This run uses the IHP SG13G2 PDK with a modified .lib file. The gates' delay, capacitance and power values were changed, so the results differ from those of the original IHP SG13G2. The other PDK files (.lef, .gds, wire RC) are unchanged.

`config.mk`:
```
export PLATFORM = ihp-sg13g2
export DESIGN_NAME = m72_pic
export DESIGN_NICKNAME = d
export VERILOG_FILES = /design/src/rtl/m72_pic.sv
export SDC_FILE = /design/constraint.sdc
export NUM_CORES = 1
export LEC_CHECK = 0
export BUFFER_PORTS_ARGS = -buffer_cell sg13g2_buf_2
export CORE_MARGIN = 25
export CORE_UTILIZATION = 38
export DETAILED_ROUTE_END_ITERATION = 10
export HOLD_SLACK_MARGIN = 0.15
export LIB_FILES = /design/modified/sg13g2_stdcell_typ_1p20V_25C.lib
export MAX_ROUTING_LAYER = Metal4
export PLACE_DENSITY = 0.66
export SYNTH_ARGS = -nofsm -noshare
export SYNTH_HDL_FRONTEND = slang
export SYNTH_SLANG_ARGS = --single-unit
export TNS_END_PERCENT = 5
```
`constraint.sdc`:
```
create_clock -name clock -period 0.96 [get_ports clock]
set_input_delay 0.144 -clock clock [delete_from_list [all_inputs] [get_ports clock]]
set_output_delay 0.144 -clock clock [all_outputs]
set_load 0.02 [all_outputs]
```
`src/rtl/m72_pic.sv`:
```
// m72_pic: single-device 8259-style interrupt controller for the M72 core.
// Edge-captures eight request lines, resolves fully-nested priority and supplies the ack vector.
module m72_pic #(
   parameter logic [7:0] RESET_MASK = 8'hFF,
   parameter logic [4:0] RESET_BASE = 5'h00
) (
   input  logic       clock,
   input  logic       reset_n,
   input  logic       cs,
   input  logic       stb,
   input  logic       we,
   input  logic       a0,
   input  logic [7:0] din,
   output logic [7:0] dout,
   input  logic [7:0] ir,
   input  logic       int_ack,
   output logic       int_rq,
   output logic [7:0] vector
);

   localparam logic [1:0] ST_READY  = 2'd0;
   localparam logic [1:0] ST_W_ICW2 = 2'd1;
   localparam logic [1:0] ST_W_ICW3 = 2'd2;
   localparam logic [1:0] ST_W_ICW4 = 2'd3;

   logic [1:0] state_q, state_d;
   logic [7:0] irr_q, irr_d;
   logic [7:0] isr_q, isr_d;
   logic [7:0] imr_q, imr_d;
   logic [4:0] base_q, base_d;
   logic       aeoi_q, aeoi_d;
   logic       rd_sel_q, rd_sel_d;
   logic       sngl_q, sngl_d;
   logic       ic4_q, ic4_d;
   logic [7:0] ir_dly_q, ir_dly_d;
   logic       stb_dly_q, stb_dly_d;
   logic       ack_dly_q, ack_dly_d;
   logic [7:0] vector_q, vector_d;
   logic       int_rq_q, int_rq_d;

   logic [7:0] req, req_oh, isr_oh, spec_oh, ack_clr, ir_rise;
   logic [3:0] req_idx, isr_idx;
   logic       has_req, wr_fire, ack_fire, icw1;

   // Index of the lowest set bit; 8 when the vector is empty.
   function automatic logic [3:0] lowest_idx(input logic [7:0] v);
      logic [3:0] idx;
      idx = 4'd8;
      for (int i = 7; i >= 0; i--) begin
         if (v[i]) idx = 4'(i);
      end
      return idx;
   endfunction

   // Bus handshake: an access is a run of stb cycles; a register write (cs & we & ~int_ack)
   // or an acknowledge (int_ack) takes effect only on the first stb cycle of the run.
   always_comb begin
      req      = irr_q & ~imr_q;
      req_oh   = req & (~req + 8'd1);
      isr_oh   = isr_q & (~isr_q + 8'd1);
      spec_oh  = 8'b1 << din[2:0];
      req_idx  = lowest_idx(req);
      isr_idx  = lowest_idx(isr_q);
      has_req  = (req != 8'd0) && (req_idx < isr_idx);
      wr_fire  = cs & stb & we & ~int_ack & ~stb_dly_q;
      ack_fire = int_ack & stb & ~ack_dly_q;
      icw1     = wr_fire & ~a0 & din[4];
      ir_rise  = ir & ~ir_dly_q;

      state_d   = state_q;
      isr_d     = isr_q;
      imr_d     = imr_q;
      base_d    = base_q;
      aeoi_d    = aeoi_q;
      rd_sel_d  = rd_sel_q;
      sngl_d    = sngl_q;
      ic4_d     = ic4_q;
      vector_d  = vector_q;
      ack_clr   = 8'd0;
      ir_dly_d  = ir;
      stb_dly_d = stb;
      ack_dly_d = int_ack & stb;
      int_rq_d  = (state_q == ST_READY) && has_req;

      if (ack_fire) begin
         if (has_req) begin
            vector_d = {base_q, req_idx[2:0]};
            ack_clr  = req_oh;
            if (!aeoi_q) isr_d = isr_q | req_oh;
         end else begin
            vector_d = {base_q, 3'd7};
         end
      end

      if (icw1) begin
         isr_d    = 8'd0;
         imr_d    = RESET_MASK;
         aeoi_d   = 1'b0;
         rd_sel_d = 1'b0;
         sngl_d   = din[1];
         ic4_d    = din[0];
         state_d  = ST_W_ICW2;
      end else if (wr_fire) begin
         case (state_q)
            ST_W_ICW2: if (a0) begin
               base_d  = din[7:3];
               state_d = !sngl_q ? ST_W_ICW3 : (ic4_q ? ST_W_ICW4 : ST_READY);
            end
            ST_W_ICW3: if (a0) begin
               state_d = ic4_q ? ST_W_ICW4 : ST_READY;
            end
            ST_W_ICW4: if (a0) begin
               aeoi_d  = din[1];
               state_d = ST_READY;
            end
            default: begin
               if (a0) begin
                  imr_d = din;
               end else if (din[4:3] == 2'b00) begin
                  if (din[7:5] == 3'b001) isr_d = isr_q & ~isr_oh;
                  else if (din[7:5] == 3'b011) isr_d = isr_q & ~spec_oh;
               end else if (din[4:3] == 2'b01) begin
                  if (din[1]) rd_sel_d = din[0];
               end
            end
         endcase
      end

      // A rising edge in the same cycle as its own acknowledge re-arms the bit.
      irr_d = icw1 ? 8'd0 : ((irr_q & ~ack_clr) | ir_rise);
   end

   always_comb begin
      if (int_ack) dout = vector_q;
      else if (a0) dout = imr_q;
      else dout = rd_sel_q ? isr_q : irr_q;
   end

   assign int_rq = int_rq_q;
   assign vector = vector_q;

   always_ff @(posedge clock) begin
      if (!reset_n) begin
         state_q   <= ST_READY;
         irr_q     <= 8'd0;
         isr_q     <= 8'd0;
         imr_q     <= RESET_MASK;
         base_q    <= RESET_BASE;
         aeoi_q    <= 1'b0;
         rd_sel_q  <= 1'b0;
         sngl_q    <= 1'b0;
         ic4_q     <= 1'b0;
         ir_dly_q  <= 8'd0;
         stb_dly_q <= 1'b0;
         ack_dly_q <= 1'b0;
         vector_q  <= 8'd0;
         int_rq_q  <= 1'b0;
      end else begin
         state_q   <= state_d;
         irr_q     <= irr_d;
         isr_q     <= isr_d;
         imr_q     <= imr_d;
         base_q    <= base_d;
         aeoi_q    <= aeoi_d;
         rd_sel_q  <= rd_sel_d;
         sngl_q    <= sngl_d;
         ic4_q     <= ic4_d;
         ir_dly_q  <= ir_dly_d;
         stb_dly_q <= stb_dly_d;
         ack_dly_q <= ack_dly_d;
         vector_q  <= vector_d;
         int_rq_q  <= int_rq_d;
      end
   end

endmodule

```
`ihp-sg13g2_excerpts/config.mk`:
```
# Some lines of ihp-sg13g2/config.mk
# The design's config.mk overrides what is set with ?=.
export DONT_USE_CELLS += \
sg13g2_lgcp_1 \
sg13g2_sighold \
sg13g2_slgcp_1 \
sg13g2_dfrbp_2
export CORE_MARGIN ?= 17.5
export PLACE_DENSITY ?= 0.65
export MIN_ROUTING_LAYER    ?= Metal2
export MAX_ROUTING_LAYER    ?= Metal5
```
`ihp-sg13g2_excerpts/tech.lef`:
```
# Some lines of ihp-sg13g2/lef/sg13g2_tech.lef
LAYER Metal2
  TYPE ROUTING ;
  DIRECTION VERTICAL ;
  PITCH 0.48 ;
  WIDTH 0.20 ;
END Metal2
LAYER Metal3
  TYPE ROUTING ;
  DIRECTION HORIZONTAL ;
  PITCH 0.42 ;
  WIDTH 0.20 ;
END Metal3
LAYER Metal4
  TYPE ROUTING ;
  DIRECTION VERTICAL ;
  PITCH 0.48 ;
  WIDTH 0.20 ;
END Metal4
LAYER Metal5
  TYPE ROUTING ;
  DIRECTION HORIZONTAL ;
  PITCH 0.42 ;
  WIDTH 0.20 ;
END Metal5
# Some lines of ihp-sg13g2/lef/sg13g2_stdcell.lef
SITE CoreSite
  CLASS CORE ;
  SIZE 0.48 BY 3.78 ;
END CoreSite
```
`ihp-sg13g2_excerpts/setRC.tcl`:
```
# Some lines of ihp-sg13g2/setRC.tcl
# kohm/um and pF/um, for estimates until the routed wires are extracted.
set_layer_rc -layer Metal2 -resistance 2.53519E-03 -capacitance 1.69121E-04
set_layer_rc -layer Metal3 -resistance 1.54329E-03 -capacitance 1.82832E-04
set_layer_rc -layer Metal4 -resistance 6.31424E-04 -capacitance 1.66454E-04
set_layer_rc -layer Metal5 -resistance 6.84051E-04 -capacitance 8.57431E-05
set_wire_rc -signal -resistance 2.07259E-03 -capacitance 1.73072E-04
set_wire_rc -clock -resistance 2.48603E-03 -capacitance 1.44812E-04
```
`ihp-sg13g2_excerpts/modified/cells.lib`:
```
/* Modified .lib (not the original IHP SG13G2 values) */
/* An excerpt, not the whole library; the values are the modified ones that the flow read. Cells:
   for some kinds of gate, the type with the most total area after synthesis (run 1). It also covers
   part of the worst setup path after layout (run 1). Some of that path's arcs have their delay
   table, with only the index points near the path's slews and loads. Of an arc's conditions, only
   those that set its delay on the path are kept. The other tables are samples, cut to their first
   index points. Everything else is left out. */
/* /design/modified/sg13g2_stdcell_typ_1p20V_25C.lib (modified) */
library (sg13g2_stdcell_typ_1p20V_25C) {
  delay_model : table_lookup;
  capacitive_load_unit (1,pf);
  leakage_power_unit : "1pW";
  time_unit : "1ns";
  voltage_unit : "1V";
  nom_voltage : 1.2;
  power_lut_template (POWER_7x7ds1) {
    variable_1 : input_transition_time;
    variable_2 : total_output_net_capacitance;
  }
  lu_table_template (TIMING_DELAY_7x7ds1) {
    variable_1 : input_net_transition;
    variable_2 : total_output_net_capacitance;
  }
  power_lut_template (passive_POWER_7x1ds1) {
    variable_1 : input_transition_time;
  }
  cell (sg13g2_a21oi_1) {
    area : 9.072;
    cell_leakage_power : 64.1071;
    pin (Y) {
      direction : "output";
      function : "!((A1*A2)+B1)";
      internal_power () {
        related_pin : "B1";
        rise_power (POWER_7x7ds1) {
          index_1 ("0.0186, 0.0966, 0.174");
          index_2 ("0.001, 0.0234");
          values ( \
            "0.0034615, 0.00415215", \
            "0.00336975, 0.00376802", \
            "0.00360745, 0.00364986" \
          );
        }
      }
    }
    pin (A1) {
      direction : "input";
      capacitance : 0.00271253;
    }
    pin (A2) {
      direction : "input";
      capacitance : 0.00274454;
    }
    pin (B1) {
      direction : "input";
      capacitance : 0.00259046;
    }
  }
  cell (sg13g2_a221oi_1) {
    area : 14.5152;
    pin (Y) {
      direction : "output";
      function : "!((A1*A2)+(B1*B2)+C1)";
      timing () {
        related_pin : "B1";
        timing_sense : negative_unate;
        timing_type : combinational;
        when : "(A1 * !A2 * B2 * !C1)";
        cell_rise (TIMING_DELAY_7x7ds1) {
          index_1 ("0.0186, 0.0966");
          index_2 ("0.001, 0.0234");
          values ( \
            "0.0753941, 0.234023", \
            "0.096463, 0.257501" \
          );
        }
      }
    }
    pin (A1) {
      direction : "input";
      capacitance : 0.0026699;
    }
    pin (A2) {
      direction : "input";
      capacitance : 0.00270222;
    }
    pin (B1) {
      direction : "input";
      capacitance : 0.00263208;
    }
    pin (B2) {
      direction : "input";
      capacitance : 0.00271853;
    }
    pin (C1) {
      direction : "input";
      capacitance : 0.00257031;
    }
  }
  cell (sg13g2_and2_1) {
    area : 9.072;
    cell_leakage_power : 125.225;
    pin (X) {
      direction : "output";
      function : "(A*B)";
      timing () {
        related_pin : "B";
        timing_sense : positive_unate;
        timing_type : combinational;
        cell_rise (TIMING_DELAY_7x7ds1) {
          index_1 ("0.0186, 0.0966, 0.174");
          index_2 ("0.0234, 0.039, 0.0648");
          values ( \
            "0.106177, 0.139306, 0.193734", \
            "0.130275, 0.163446, 0.217896", \
            "0.147204, 0.180419, 0.234968" \
          );
        }
      }
    }
    pin (A) {
      direction : "input";
      capacitance : 0.00183064;
    }
    pin (B) {
      direction : "input";
      capacitance : 0.00182601;
    }
  }
  cell (sg13g2_buf_1) {
    area : 7.2576;
    cell_leakage_power : 109.214;
    pin (X) {
      direction : "output";
      function : "A";
      timing () {
        related_pin : "A";
        timing_sense : positive_unate;
        timing_type : combinational;
        cell_rise (TIMING_DELAY_7x7ds1) {
          index_1 ("0.0186, 0.0966");
          index_2 ("0.001, 0.0234");
          values ( \
            "0.0253475, 0.0588106", \
            "0.0423169, 0.0761063" \
          );
        }
      }
    }
    pin (A) {
      direction : "input";
      capacitance : 0.00199178;
    }
  }
  cell (sg13g2_dfrbpq_1) {
    area : 48.9888;
    cell_leakage_power : 398.202;
    pin (Q) {
      direction : "output";
      function : "IQ";
      timing () {
        related_pin : "CLK";
        timing_sense : non_unate;
        timing_type : rising_edge;
        cell_fall (TIMING_DELAY_7x7ds1) {
          index_1 ("0.0186, 0.0966, 0.174");
          index_2 ("0.001, 0.0234, 0.039");
          values ( \
            "0.0956567, 0.129653, 0.151113", \
            "0.118974, 0.153049, 0.174594", \
            "0.13465, 0.168706, 0.190228" \
          );
        }
      }
    }
    pin (CLK) {
      direction : "input";
      capacitance : 0.00268659;
      internal_power () {
        rise_power (passive_POWER_7x1ds1) {
          index_1 ("0.0186, 0.0966");
          values ( \
            "0.0160179, 0.0154577" \
          );
        }
      }
    }
    pin (D) {
      direction : "input";
      capacitance : 0.00137703;
    }
    pin (RESET_B) {
      direction : "input";
      capacitance : 0.00493406;
    }
    ff (IQ,IQN) {
      clear : "RESET_B'";
      clocked_on : "CLK";
      next_state : "D";
    }
  }
  cell (sg13g2_inv_1) {
    area : 5.4432;
    cell_leakage_power : 66.1534;
    pin (Y) {
      direction : "output";
      function : "!(A)";
      timing () {
        related_pin : "A";
        timing_sense : negative_unate;
        timing_type : combinational;
        cell_rise (TIMING_DELAY_7x7ds1) {
          index_1 ("0.0186, 0.0966, 0.174");
          index_2 ("0.001, 0.0234, 0.039");
          values ( \
            "0.0166574, 0.0687665, 0.103791", \
            "0.0322651, 0.103177, 0.139597", \
            "0.040062, 0.130434, 0.171102" \
          );
        }
      }
    }
    pin (A) {
      direction : "input";
      capacitance : 0.00217926;
    }
  }
  cell (sg13g2_mux2_1) {
    area : 18.144;
    cell_leakage_power : 157.657;
    pin (X) {
      direction : "output";
      function : "(!S*A0)+(S*A1)";
      timing () {
        related_pin : "A0";
        timing_sense : positive_unate;
        timing_type : combinational;
        cell_rise (TIMING_DELAY_7x7ds1) {
          index_1 ("0.0186, 0.0966");
          index_2 ("0.001, 0.0234, 0.039");
          values ( \
            "0.0466575, 0.0883638, 0.114579", \
            "0.0676308, 0.109534, 0.135806" \
          );
        }
      }
    }
    pin (A0) {
      direction : "input";
      capacitance : 0.00283616;
    }
    pin (A1) {
      direction : "input";
      capacitance : 0.0029423;
    }
    pin (S) {
      direction : "input";
      capacitance : 0.00515132;
    }
  }
  cell (sg13g2_nand2_1) {
    area : 7.2576;
    cell_leakage_power : 55.247;
    pin (Y) {
      direction : "output";
      function : "!(A*B)";
    }
    pin (A) {
      direction : "input";
      capacitance : 0.00207787;
    }
    pin (B) {
      direction : "input";
      capacitance : 0.00214425;
    }
  }
  cell (sg13g2_nand2b_2) {
    area : 14.5152;
    pin (Y) {
      direction : "output";
      function : "!(!A_N*B)";
      timing () {
        related_pin : "A_N";
        timing_sense : positive_unate;
        timing_type : combinational;
        cell_fall (TIMING_DELAY_7x7ds1) {
          index_1 ("0.0186, 0.0966");
          index_2 ("0.001, 0.0468");
          values ( \
            "0.0631602, 0.141175", \
            "0.0917902, 0.169973" \
          );
        }
      }
    }
    pin (A_N) {
      direction : "input";
      capacitance : 0.00158377;
    }
    pin (B) {
      direction : "input";
      capacitance : 0.00404328;
    }
  }
  cell (sg13g2_nor2b_1) {
    area : 9.072;
    cell_leakage_power : 70.3393;
    pin (Y) {
      direction : "output";
      function : "!(A+!B_N)";
      timing () {
        related_pin : "A";
        timing_sense : negative_unate;
        timing_type : combinational;
        cell_rise (TIMING_DELAY_7x7ds1) {
          index_1 ("0.0186, 0.0966, 0.174");
          index_2 ("0.001, 0.0234");
          values ( \
            "0.0187207, 0.0890866", \
            "0.0308747, 0.107781", \
            "0.0374266, 0.125505" \
          );
        }
      }
    }
    pin (A) {
      direction : "input";
      capacitance : 0.00219261;
    }
    pin (B_N) {
      direction : "input";
      capacitance : 0.00169945;
    }
  }
  cell (sg13g2_o21ai_1) {
    area : 9.072;
    cell_leakage_power : 108.91;
    pin (Y) {
      direction : "output";
      function : "!((A1+A2)*B1)";
      timing () {
        related_pin : "A1";
        timing_sense : negative_unate;
        timing_type : combinational;
        cell_rise (TIMING_DELAY_7x7ds1) {
          index_1 ("0.0186, 0.0966, 0.174");
          index_2 ("0.001, 0.0234");
          values ( \
            "0.0401049, 0.134176", \
            "0.057209, 0.153619", \
            "0.0683304, 0.170259" \
          );
        }
      }
      internal_power () {
        related_pin : "B1";
        rise_power (POWER_7x7ds1) {
          index_1 ("0.0186, 0.0966, 0.174");
          index_2 ("0.001, 0.0234");
          values ( \
            "0.00188149, 0.00245205", \
            "0.0017111, 0.00218983", \
            "0.00187584, 0.00202912" \
          );
        }
      }
    }
    pin (A1) {
      direction : "input";
      capacitance : 0.00276467;
    }
    pin (A2) {
      direction : "input";
      capacitance : 0.00273929;
    }
    pin (B1) {
      direction : "input";
      capacitance : 0.0026319;
    }
  }
  cell (sg13g2_or2_1) {
    area : 9.072;
    cell_leakage_power : 58.5964;
    pin (X) {
      direction : "output";
      function : "(A+B)";
      timing () {
        related_pin : "A";
        timing_sense : positive_unate;
        timing_type : combinational;
        cell_rise (TIMING_DELAY_7x7ds1) {
          index_1 ("0.0186, 0.0966, 0.174");
          index_2 ("0.001, 0.0234");
          values ( \
            "0.0428387, 0.0929792", \
            "0.0710831, 0.121621", \
            "0.0892977, 0.140497" \
          );
        }
      }
    }
    pin (A) {
      direction : "input";
      capacitance : 0.00241938;
    }
    pin (B) {
      direction : "input";
      capacitance : 0.00225118;
    }
  }
  cell (sg13g2_tiehi) {
    area : 7.2576;
    cell_leakage_power : 42.3883;
    pin (L_HI) {
      direction : "output";
      function : "1";
    }
  }
}
```
Results with the modified .lib:
# Word-level counts from Yosys, hierarchy flattened

Cells that the tools add are included.

Latch bits: 0
Output and inout bits: 17
Bits in writable memories: 0
Flip-flop bits (word level): 54
Memories: 0
Memory bits (read-only): 0
Input bits: 23

Divide/modulo/power cells: 0
Equal/unequal tests: 12
Multiplexer cells: 39
Add/subtract/negate cells: 2
Multiply operators: 0
Shift-type cells: 1
$lt $le $gt $ge: 1
Bitwise gates (word level): 32
Reduce and logical (&&, ||, !) cells: 16

Operators with widths:

| kind                  | count |
|---|---|
| $mux W8               | 14 |
| $mux W4               | 16 |
| $and A8 B8 Y8         | 7 |
| $not A8 Y8            | 7 |
| $add A8 B1 Y8 const B | 2 |
| $or A8 B8 Y8          | 2 |
| $mux W2               | 5 |
| $reduce_and A5 Y1     | 2 |
| $ne A3 B3 Y1 const B  | 3 |
| $and A1 B1 Y1         | 8 |
| $not A1 Y1            | 8 |
| $reduce_bool A8 Y1    | 1 |
| $shl A1 B3 Y8 const A | 1 |
| $ne A2 B2 Y1 const B  | 3 |
| $pmux W2 S3           | 1 |
| $reduce_and A3 Y1     | 2 |
| $reduce_and A6 Y1     | 1 |
| $eq A2 B1 Y1 const B  | 2 |
| $eq A2 B2 Y1 const B  | 2 |
| $logic_not A2 Y1      | 2 |
| $lt A4 B4 Y1          | 1 |
| $reduce_and A4 Y1     | 1 |
| $reduce_bool A4 Y1    | 1 |
| $eq A3 B1 Y1 const B  | 1 |
| other kinds (8)       | 10 |

# Longest topological paths before layout

Gate-level depths: netlist (run 1).

Depth in word-level cells: 20
Mapped depth: 9

# Worst setup path before layout (run 1)

OpenSTA, ideal clock, no wires.

Kind: reg2reg
From: reg imr_q[4]
To: reg int_rq_q (netlist: int_rq)
Path buffers: 2
Data required time: 888 ps
Slack: 186 ps
Arrival time: 703 ps
Stages on the path, launching flop included: 10
Clock period less this slack: 774 ps
Path through: dfrbpq_1 -> nand2b_2 -> a221oi_1 -> a21o_2 -> a21oi_2 -> o21ai_1 -> buf_2 -> and2_1 -> buf_2 -> and3_1

Cells in the longest elaborated chain, start to end: 10
Elaborated cells on any way between the ends: 11
Classes of those cells: 1 x order compare; 5 x mux; 2 x bitwise; 3 x reduce/logical

RTL lines:

| item                    | line | source |
|---|---|---|
| start, declared         | 29   | `logic [7:0] imr_q, imr_d;` |
| start signal, assigned  | 162  | `imr_q <= imr_d;` |
| $not A8 Y8 (*)          | 58   | `req = irr_q & ~imr_q;` |
| $and A8 B8 Y8 (*)       | 58   |  |
| $mux W4 (5 in series)   | 50   | `if (v[i]) idx = 4'(i);` |
| $lt A4 B4 Y1            | 64   | `has_req = (req != 8'd0) && (req_idx < isr_idx);` |
| $logic_and A1 B1 Y1 (*) | 64   |  |
| $logic_and A1 B1 Y1 (*) | 83   | `int_rq_d = (state_q == ST_READY) && has_req;` |
| end signal, assigned    | 172  | `int_rq_q <= int_rq_d;` |
| end, declared           | 39   | `logic int_rq_q, int_rq_d;` |

Every way passes the cells marked *; elsewhere a longest branch is shown, timed or not.
A chain may end at the register's enable or synchronous reset.

# Worst setup path after layout (run 1)

Same ends and word-level chain as after synthesis.

# Use of the excerpt's cells after synthesis (run 1)

Instances and area:

| library cell                  | count | total area (µm²) |
|---|---|---|
| dfrbpq_1                      | 54    | 2645.4 |
| o21ai_1                       | 39    | 353.8 |
| a21oi_1                       | 37    | 335.7 |
| nand2_1                       | 46    | 333.8 |
| and2_1                        | 30    | 272.2 |
| mux2_1                        | 14    | 254.0 |
| nor2b_1                       | 24    | 217.7 |
| buf_1                         | 16    | 116.1 |
| inv_1                         | 13    | 70.8 |
| or2_1                         | 5     | 45.4 |
| a221oi_1                      | 3     | 43.5 |
| nand2b_2                      | 1     | 14.5 |
| tiehi                         | 1     | 7.3 |
| types not in the excerpt (15) | 94    | 886.9 |
| all cells                     | 377   | 5597.1 |

# Slew, load and delay along the final worst setup path (run 1)

With extracted wires. A load is pins plus wire; the timer also models wire resistance, so a delay can differ from the table's value at that load.

Kind: reg2reg
Clock arrival at the launching flip-flop: 0.1072 ns

Arcs:

| library cell | arc      | transitions  | input wire delay (ns) | input slew (ns) | fanout | load (pF) | arc delay (ns) | arrival at the output (ns) |
|---|---|---|---|---|---|---|---|---|
| dfrbpq_1     | CLK to Q | rise to fall | 0.0000                | 0.0236          | 5      | 0.0155    | 0.1191         | 0.2263 |
| nand2b_2     | A_N to Y | fall to fall | 0.0002                | 0.0345          | 5      | 0.0171    | 0.0964         | 0.3229 |
| a221oi_1     | B1 to Y  | fall to rise | 0.0001                | 0.0485          | 1      | 0.0038    | 0.1037         | 0.4267 |
| a21o_2       | A1 to X  | rise to rise | 0.0000                | 0.0921          | 3      | 0.0164    | 0.1168         | 0.5436 |
| a21oi_2      | A1 to Y  | rise to fall | 0.0003                | 0.0397          | 2      | 0.0091    | 0.0486         | 0.5924 |
| o21ai_1      | A1 to Y  | fall to rise | 0.0001                | 0.0398          | 3      | 0.0083    | 0.0754         | 0.6680 |
| and2_1       | B to X   | rise to rise | 0.0000                | 0.0702          | 6      | 0.0328    | 0.1418         | 0.8098 |
| and3_1       | C to X   | rise to rise | 0.0004                | 0.1066          | 1      | 0.0064    | 0.1163         | 0.9265 |

Arrival time: 0.9266 ns
Data required time: 0.9950 ns
Slack: 0.0684 ns

Results with the modified .lib:
==> impl_metrics.toml, run 1 <==
[cts]
cts_buffers = 9
path_clk_slew_ns = 0.02
root_buffer = "buf_4"
cts_tree = "built"
clock_sinks = 54
insertion_delay_ns = 0.11
h-tree-depth = 3
cts_setup_buffers = 0
clock_path_buffers = 2

[critical_path]
path_class = "register to register"
startpoint_type = "register"
worst_r2r_startpoint = "imr_q[4]$_SDFFE_PP1P_"
cp.required_ns = 1.00
reg2reg_depth = 7
crit_path_start = "imr_q[4]$_SDFFE_PP1P_"
critPathMaxFanout = 6
rrSetupSlack_ns = 0.07
r2r-end = "int_rq$_SDFF_PN0_"
cp.arrival_ns = 0.93
critPathCaptureType = "register"

[yosys]
syn_inst = 377
synth_seq_cells = 54
synth_area_leaders = "dfrbpq_1 47%, o21ai_1 6.3%, a21oi_1 6.0%"
synth_area_leader_cell = "dfrbpq_1"
synth_top_area_share_pct = 47.3
post_synth_num_cell_types = 28
yosysSeqAreaShare_pct = 47.3
avgSynthCellArea_um2 = 14.8
synth_warnings = 1
synthesis.area_mm2 = 0.00560

[min_path]
hp-class = "primary input to register"
hold_end = "imr_q[7]$_SDFFE_PP1P_"
min_path_cells = 3
min-delay-start = "din[7]"

[cells_and_area]
fin_cells = 491
num_antenna_cells = 0
final_area_mm2 = 0.00668
nNetsFinal = 514
fin_util_pct = 47.3
area_growth_pct = 19.3
mostFrequentLayoutCells = "54 x dfrbpq_1, 54 x tiehi, 46 x nand2_1"
drive_gt1_share_pct = 11.4

[sta]
fmax_mhz = 1120
drv_slew = 0
worst_slew_pin_slew_ns = 0.215
min_period_ns = 0.892
hold_viol = 0
relSlewSlack_pct = 91.4
rsz0062_at_grt = "no"
skew_ns = 0.00263
finalCritPeriodShare_pct = 92.9
setup_viol = 0
drv_fanout = 0
fin_tns_setup_ns = 0

[pwr]
irDropWorstVdd_mv = 8.40
leakage_nw = 362
p_total_mw = 6.02
powerDensity_mw_per_mm2 = 902

[drt]
drtIter0Drc = 141
detailedRoute.firstPassIterationCount = 4
post_drt_wl_per_cell_um = 25.0
drc_errors = 0
viasPerCell = 5.86
antenna_left = 0
num_vias = 2878
wl_um = 12300

[die]
die_h_um = 171
num_rows = 31
die-area_mm2 = 0.0294
die_w_um = 171
boundaryPins = 40
start_util_pct = 39.6
core_area_mm2 = 0.0141
tap_cells = 0

[outcome]
status = "complete, no violations"

[placement]
dp_cells = 469
hpwlAfterDp_um = 9800
port_buffers = 39
gp_congestion = 0.599
dpl_cell_area_mm2 = 0.00633

[global_routing]
grt_pass1_wl_um = 19400
antenna_found_initial = 0
grt-ovfl-total = 0
grt_max_degree = 9
grt_pass1_vias = 2981
grt_usage_pct = 8.27

[run]
maxCapViolations = 0
==> worst max-delay path by stage <==
stage,to,depth (start not counted)
after floorplan,int_rq$_SDFF_PN0_,9
after global placement,int_rq$_SDFF_PN0_,7
after detailed placement,int_rq$_SDFF_PN0_,7
after CTS,imr_q[2]$_SDFFE_PP1P_,7
after global routing,base_q[2]$_SDFFE_PN0P_,7
final,int_rq$_SDFF_PN0_,7
==> metal layers <==
layer | wire length (um) | track usage, %
Metal4 | 494 | 0
Metal2 | 6420 | 15.0
Metal3 | 5350 | 9.45
Metal5 | 0 | -
==> report_power, final <==
group          internal [mW]  switching [mW]
logic                  0.228           0.203
registers               4.46          0.0272
clock network          0.639           0.468
total                   5.33           0.698
==> repair_timing <==
action	in CTS	in global routing
hold endpoints to repair	10	1
hold buffers	10	1
endpoints found under the setup margin	0	7
resized for setup	0	1
==> synth_stat cells <==
library cell / count
nand3b_1: 1
a21o_2: 1
nor3_1: 9
nand2b_1: 13
dfrbpq_1: 54
a221oi_1: 3
nor4_1: 7
nand4_1: 4
buf_2: 2
mux2_1: 14
nand3_1: 20
nor4_2: 1
nand2b_2: 1
nor2b_1: 24
or4_1: 1
and3_1: 1
a21oi_1: 37
nor3_2: 1
a22oi_1: 8
nand2_1: 46
or2_1: 5
buf_1: 16
inv_1: 13
a21oi_2: 1
o21ai_1: 39
tiehi: 1
and2_1: 30
nor2_1: 24
==> stage by stage <==
stage	hold slack, ns	worst slack, ns
CTS	0.152	0.0641
detailed placement	0.193	0.0926
finish	0.159	0.0685
global placement	0.185	0.117
floorplan	0.170	0.186
global route	0.152	0.00451
==> registers in the layout, summed over array words and instances, names as in the netlist <==
| name | cells |
|---|---|
| ack_dly_q | 1 |
| aeoi_q | 1 |
| base_q | 5 |
| ic4_q | 1 |
| imr_q | 8 |
| int_rq | 1 |
| ir_dly_q | 8 |
| irr_q | 8 |
| isr_q | 8 |
| rd_sel_q | 1 |
| sngl_q | 1 |
| state_q | 2 |
| stb_dly_q | 1 |
| vector | 8 |
==> kinds of logic after synthesis <==
logic type | share of synthesized area (%)
flip-flops | 47.3
multiplexers | 4.54
AO/OA/AOI/OAI | 15.2
AND/OR/NAND/NOR | 29.2
buffers and inverters | 3.66
other | 0.130
==> cell type report <==
cell class | instances | area [um2]
multi-input cells | 291 | 2750
repair buffers | 68 | 664
inverters | 13 | 70.8
tie cells | 54 | 392
flip-flops and latches | 54 | 2650
fillers | 860 | 7440
clock buffers | 11 | 160
==> critical path: stages, from the launching register on <==
cell	delay, ns
dfrbpq_1	0.12
nand2b_2	0.10
a221oi_1	0.10
a21o_2	0.12
a21oi_2	0.05
o21ai_1	0.08
and2_1	0.14
and3_1	0.12
Note: power is estimated with default switching activity, not from simulation.
==> run 2: changes to the inputs <==
--- a/config.mk
+++ b/config.mk
@@ -6,13 +6,14 @@
 export NUM_CORES = 1
 export LEC_CHECK = 0
 export BUFFER_PORTS_ARGS = -buffer_cell sg13g2_buf_2
+export CAP_MARGIN = 20
 export CORE_MARGIN = 25
-export CORE_UTILIZATION = 38
+export CORE_UTILIZATION = 40
 export DETAILED_ROUTE_END_ITERATION = 10
 export HOLD_SLACK_MARGIN = 0.15
 export LIB_FILES = /design/modified/sg13g2_stdcell_typ_1p20V_25C.lib
 export MAX_ROUTING_LAYER = Metal4
-export PLACE_DENSITY = 0.66
+export PLACE_DENSITY = 0.68
 export SYNTH_ARGS = -nofsm -noshare
 export SYNTH_HDL_FRONTEND = slang
 export SYNTH_SLANG_ARGS = --single-unit
Results with the modified .lib:
==> run 2 against run 1 <==
  * Maximum frequency shrank 1.3%
  * Non-clock buffer count grew 6
  * Largest power group unchanged
  * Final cell count rose by 1.2%
  * Sequential power about the same
  * Clock-buffer cell count did not move
  * Clock power barely moved
  * Sequential cell count unchanged
  * First-iteration DRC count up 33%
  * Critical path depth unchanged
==> impl_metrics.toml, run 2 (synthesis results as in run 1) <==
[critical_path]
cp-endpoint = "int_rq$_SDFF_PN0_"
r2r-end = "int_rq$_SDFF_PN0_"
startpoint_type = "register"
crit_path_start = "imr_q[4]$_SDFFE_PP1P_"
worst_path_max_delay_cell = "and2_1"
crit_chain = "nand2b_2 -> a221oi_1 -> a21o_2 -> a21oi_2 -> o21ai_1 -> and2_1 -> and3_1"
max_stage_delay_ns = 0.14
path_class = "register to register"
reg2reg_depth = 7
worst_r2r_startpoint = "imr_q[4]$_SDFFE_PP1P_"
rrSetupSlack_ns = 0.06
critPathMaxFanout = 6
critPathCaptureType = "register"
cp.required_ns = 1.00
cp.arrival_ns = 0.94

[cts]
cts_resized = 0
cts_tree = "built"
path_clk_slew_ns = 0.03
h-tree-depth = 3
clock_path_buffers = 2
cts_buffers = 9
root_buffer = "buf_4"
clock_sinks = 54
insertion_delay_ns = 0.11
hold_buffers = 11
cts_setup_buffers = 0

[placement]
gp_congestion = 0.565
port_buffers = 39
dpl_cell_area_mm2 = 0.00638
hpwlAfterDp_um = 10200

[sta]
rsz0062_at_grt = "no"
setup_viol = 0
min_period_ns = 0.903
skew_ns = 0.00481
hold_viol = 0
fmax_mhz = 1110
relSlewSlack_pct = 91.7
worst_slew_pin_slew_ns = 0.209
drv_fanout = 0
drv_slew = 0
fin_tns_setup_ns = 0
finalCritPeriodShare_pct = 94.1
fin_hold_ws_ns = 0.160

[cells_and_area]
final_area_mm2 = 0.00672
drive_gt1_share_pct = 11.3
num_antenna_cells = 0
nNetsFinal = 520
area_growth_pct = 20.0
fin_util_pct = 50.4
mostFrequentLayoutCells = "54 x dfrbpq_1, 54 x tiehi, 46 x nand2_1"

[pwr]
leakage_nw = 323
switchingPower_mw = 0.730
p_int_mw = 5.33
pwr-share-clk_pct = 18.8
irDropWorstVdd_mv = 14.7
switching_share_pct = 12.1
power_frac_seq_pct = 74.0
combinationalPowerShare_pct = 7.2
p_total_mw = 6.06
powerDensity_mw_per_mm2 = 902

[outcome]
status = "complete, no violations"

[global_routing]
antenna_found_initial = 0
grt-ovfl-total = 0
grt_use_metal4_pct = 0.0474
grt_pass1_vias = 3063
metal3_usage_pct = 9.43
grt_use_metal2_pct = 16.0
grt_pass1_wl_um = 19900
grt_max_degree = 9
grt_usage_pct = 8.57
busiest_layer = "Metal2"

[run]
maxCapViolations = 0

[drt]
post_drt_wl_per_cell_um = 25.7
wl_um = 12800
drc_errors = 0
drtIter0Drc = 187
antenna_left = 0
num_vias = 2936
viasPerCell = 5.91
detailedRoute.firstPassIterationCount = 4

[die]
boundaryPins = 40
die_w_um = 168
tap_cells = 0
start_util_pct = 42.0
num_rows = 30
die-area_mm2 = 0.0283
die_h_um = 168
core_area_mm2 = 0.0133

[min_path]
hp-class = "primary input to register"
min-delay-start = "din[7]"
[run 2: changes by cell type in the layout (fill, tap and decap cells not counted)]
cell and delta:
nor3_1 +1, buf_1 +5, nor3_2 -1, buf_2 +1
[run 2: how the worst min path moves through the flow]
stage                                         end  slack (ns)  cells past startpoint
after floorplan               isr_q[1]$_SDFF_PP0_        0.17                      2
after global placement    state_q[1]$_SDFFE_PP0P_        0.18                      2
after detailed placement      isr_q[1]$_SDFF_PP0_        0.19                      2
after CTS                   imr_q[7]$_SDFFE_PP1P_        0.16                      3
after global routing        imr_q[3]$_SDFFE_PP1P_        0.16                      3
final                       imr_q[7]$_SDFFE_PP1P_        0.16                      3
[run 2: power groups by stage]
stage,clock (mW),sequential [mW],combinational [mW]
floorplan,0,4.51,0.235
global placement,0,4.51,0.390
detailed placement,0,4.52,0.394
CTS,1.16,4.48,0.435
global route,1.24,4.49,0.480
finish,1.14,4.48,0.438
[run 2: per-layer routing]
layer,vias to the layer above,wire [um]
Metal1,1519,-
Metal2,1327,6970
Metal3,90,5290
Metal4,0,506
Metal5,-,0
[run 2: critical path: cells and delay by family, from the launching register on]
kind / cells / cell delay [ns]
and+or+nand+nor: 3 / 0.35
DFF: 1 / 0.12
AOI/OAI and AO/OA: 4 / 0.36
[run 2: area by class of cell]
class | count | area (um2)
fillers | 819 | 6620
multi-input cells | 291 | 2740
repair buffers | 74 | 709
clock buffers | 11 | 160
flip-flops and latches | 54 | 2650
inverters | 13 | 70.8
tie cells | 54 | 392
[run 2: per-stage QoR]
stage,setup slack (ns),cells
finish,0.0569,497
global route,0.0105,497
CTS,0.0783,497
detailed placement,0.0882,475
global placement,0.139,475
floorplan,0.186,430
==> run 3: changes to the inputs <==
--- a/config.mk
+++ b/config.mk
@@ -7,13 +7,16 @@
 export LEC_CHECK = 0
 export BUFFER_PORTS_ARGS = -buffer_cell sg13g2_buf_2
 export CAP_MARGIN = 20
+export CELL_PAD_IN_SITES_DETAIL_PLACEMENT = 1
+export CELL_PAD_IN_SITES_GLOBAL_PLACEMENT = 1
 export CORE_MARGIN = 25
 export CORE_UTILIZATION = 40
+export CTS_CLUSTER_DIAMETER = 120
 export DETAILED_ROUTE_END_ITERATION = 10
 export HOLD_SLACK_MARGIN = 0.15
 export LIB_FILES = /design/modified/sg13g2_stdcell_typ_1p20V_25C.lib
 export MAX_ROUTING_LAYER = Metal4
-export PLACE_DENSITY = 0.68
+export PLACE_DENSITY = 0.81
 export SYNTH_ARGS = -nofsm -noshare
 export SYNTH_HDL_FRONTEND = slang
 export SYNTH_SLANG_ARGS = --single-unit
Results with the modified .lib:
==> run 3 against run 2 <==
  * Non-clock buffer count shrank 2
  * Hold slack is essentially flat
  * Critical path depth grew 2
  * Sequential share of layout area grew 0.15 points
  * Largest power group unchanged
  * Largest cell class unchanged
  * Sequential cell count is the same
==> impl_metrics.toml, run 3 (synthesis results as in run 1) <==
[outcome]
status = "complete, no violations"

[die]
start_util_pct = 42.0
die_h_um = 168
core_area_mm2 = 0.0133
die-area_mm2 = 0.0283
tap_cells = 0
boundaryPins = 40
die_w_um = 168
num_rows = 30

[cells_and_area]
fin_util_pct = 50.2
fin_cells = 495
num_antenna_cells = 0
nNetsFinal = 518
mostFrequentLayoutCells = "54 x dfrbpq_1, 54 x tiehi, 46 x nand2_1"
area_growth_pct = 19.5
fill_cells = 986
drive_gt1_share_pct = 11.1

[placement]
hpwlAfterDp_um = 10900
port_buffers = 39
gp_congestion = 0.574
dp_cells = 474

[critical_path]
critPathMaxFanout = 7
cp.arrival_ns = 0.94
cp.required_ns = 0.99
critPathCaptureType = "register"
startpoint_type = "primary input"
path_class = "primary input to register"

[global_routing]
grt_usage_pct = 8.99
grt_pass1_wl_um = 20800
antenna_found_initial = 0
grt_pass1_vias = 3096
grt-ovfl-total = 0
grt_max_degree = 9

[sta]
fmax_mhz = 1100
fin_hold_ws_ns = 0.160
setup_viol = 0
relSlewSlack_pct = 92.4
worst_slew_pin_slew_ns = 0.192
min_period_ns = 0.909
drv_slew = 0
drv_fanout = 0
finalCritPeriodShare_pct = 94.7
rsz0062_at_grt = "no"
skew_ns = 0.00191
hold_viol = 0
fin_tns_setup_ns = 0

[pwr]
irDropWorstVdd_mv = 18.8
leakage_nw = 288
powerDensity_mw_per_mm2 = 904
p_total_mw = 6.05

[drt]
detailedRoute.firstPassIterationCount = 4
post_drt_wl_per_cell_um = 27.1
viasPerCell = 5.91
drc_errors = 0
drtIter0Drc = 216
antenna_left = 0
num_vias = 2925
wl_um = 13400

[cts]
root_buffer = "buf_4"
clock_path_buffers = 2
insertion_delay_ns = 0.11
cts_tree = "built"
path_clk_slew_ns = 0.03
cts_resized = 0
h-tree-depth = 3
clock_sinks = 54
cts_buffers = 9

[run]
maxCapViolations = 0

[min_path]
hp-class = "primary input to register"
==> run 3: final timing paths <==
kind / slack [ns] / from / endpoint / cells after the start
setup / recovery: 0.05 / stb / state_q[1]$_SDFFE_PP0P_ / 9
hold / removal: 0.16 / din[7] / imr_q[7]$_SDFFE_PP1P_ / 3
setup reg to reg: 0.07 / imr_q[4]$_SDFFE_PP1P_ / int_rq$_SDFF_PN0_ / 7
hold reg to reg: 0.20 / isr_q[1]$_SDFF_PP0_ / isr_q[1]$_SDFF_PP0_ / 2
==> run 3: layout make-up <==
type / count / area [um2] / area share [%]
flip-flops and latches: 54 / 2650 / 39.5
repair buffers: 72 / 684 / 10.2
inverters: 13 / 70.8 / 1.06
clock buffers: 11 / 160 / 2.39
tie cells: 54 / 392 / 5.86
multi-input cells: 291 / 2740 / 40.9
==> run 3: through the flow <==
stage	setup slack, ns	area, um2
2_1_floorplan	0.186	5980
3_3_place_gp	0.119	6370
3_5_place_dp	0.0958	6370
4_1_cts	0.0712	6690
5_1_grt	0.00300	6690
6_report	0.0506	6690
==> run 3: critical path, cell delays in order <==
cell and delay (ns):
dlygate4sd3_1 0.18, buf_2 0.04, nand2_1 0.03, nor4_2 0.14, nand2_1 0.12, nor2b_1 0.04
buf_1 0.09, a22oi_1 0.07, a21oi_1 0.08
==> run 3: layer usage <==
metal   up-vias  track usage [%]  wire length (um)
Metal5        -                -                 0
Metal4        0                0               291
Metal3       48             9.78              5630
Metal2     1355             17.0              7470
Metal1     1522                -                 -
==> run 3: repair_timing <==
| action | 4_1_cts | 5_1_grt |
|---|---|---|
| hold buffers | 10 | 0 |
| hold endpoints to repair | 12 | 0 |
| setup buffers | 0 | 0 |
==> run 3: power by group <==
part	switching (mW)	total (mW)	internal, mW
clock network	0.489	1.13	0.640
logic	0.210	0.436	0.227
registers	0.0257	4.48	4.46
total	0.724	6.05	5.32
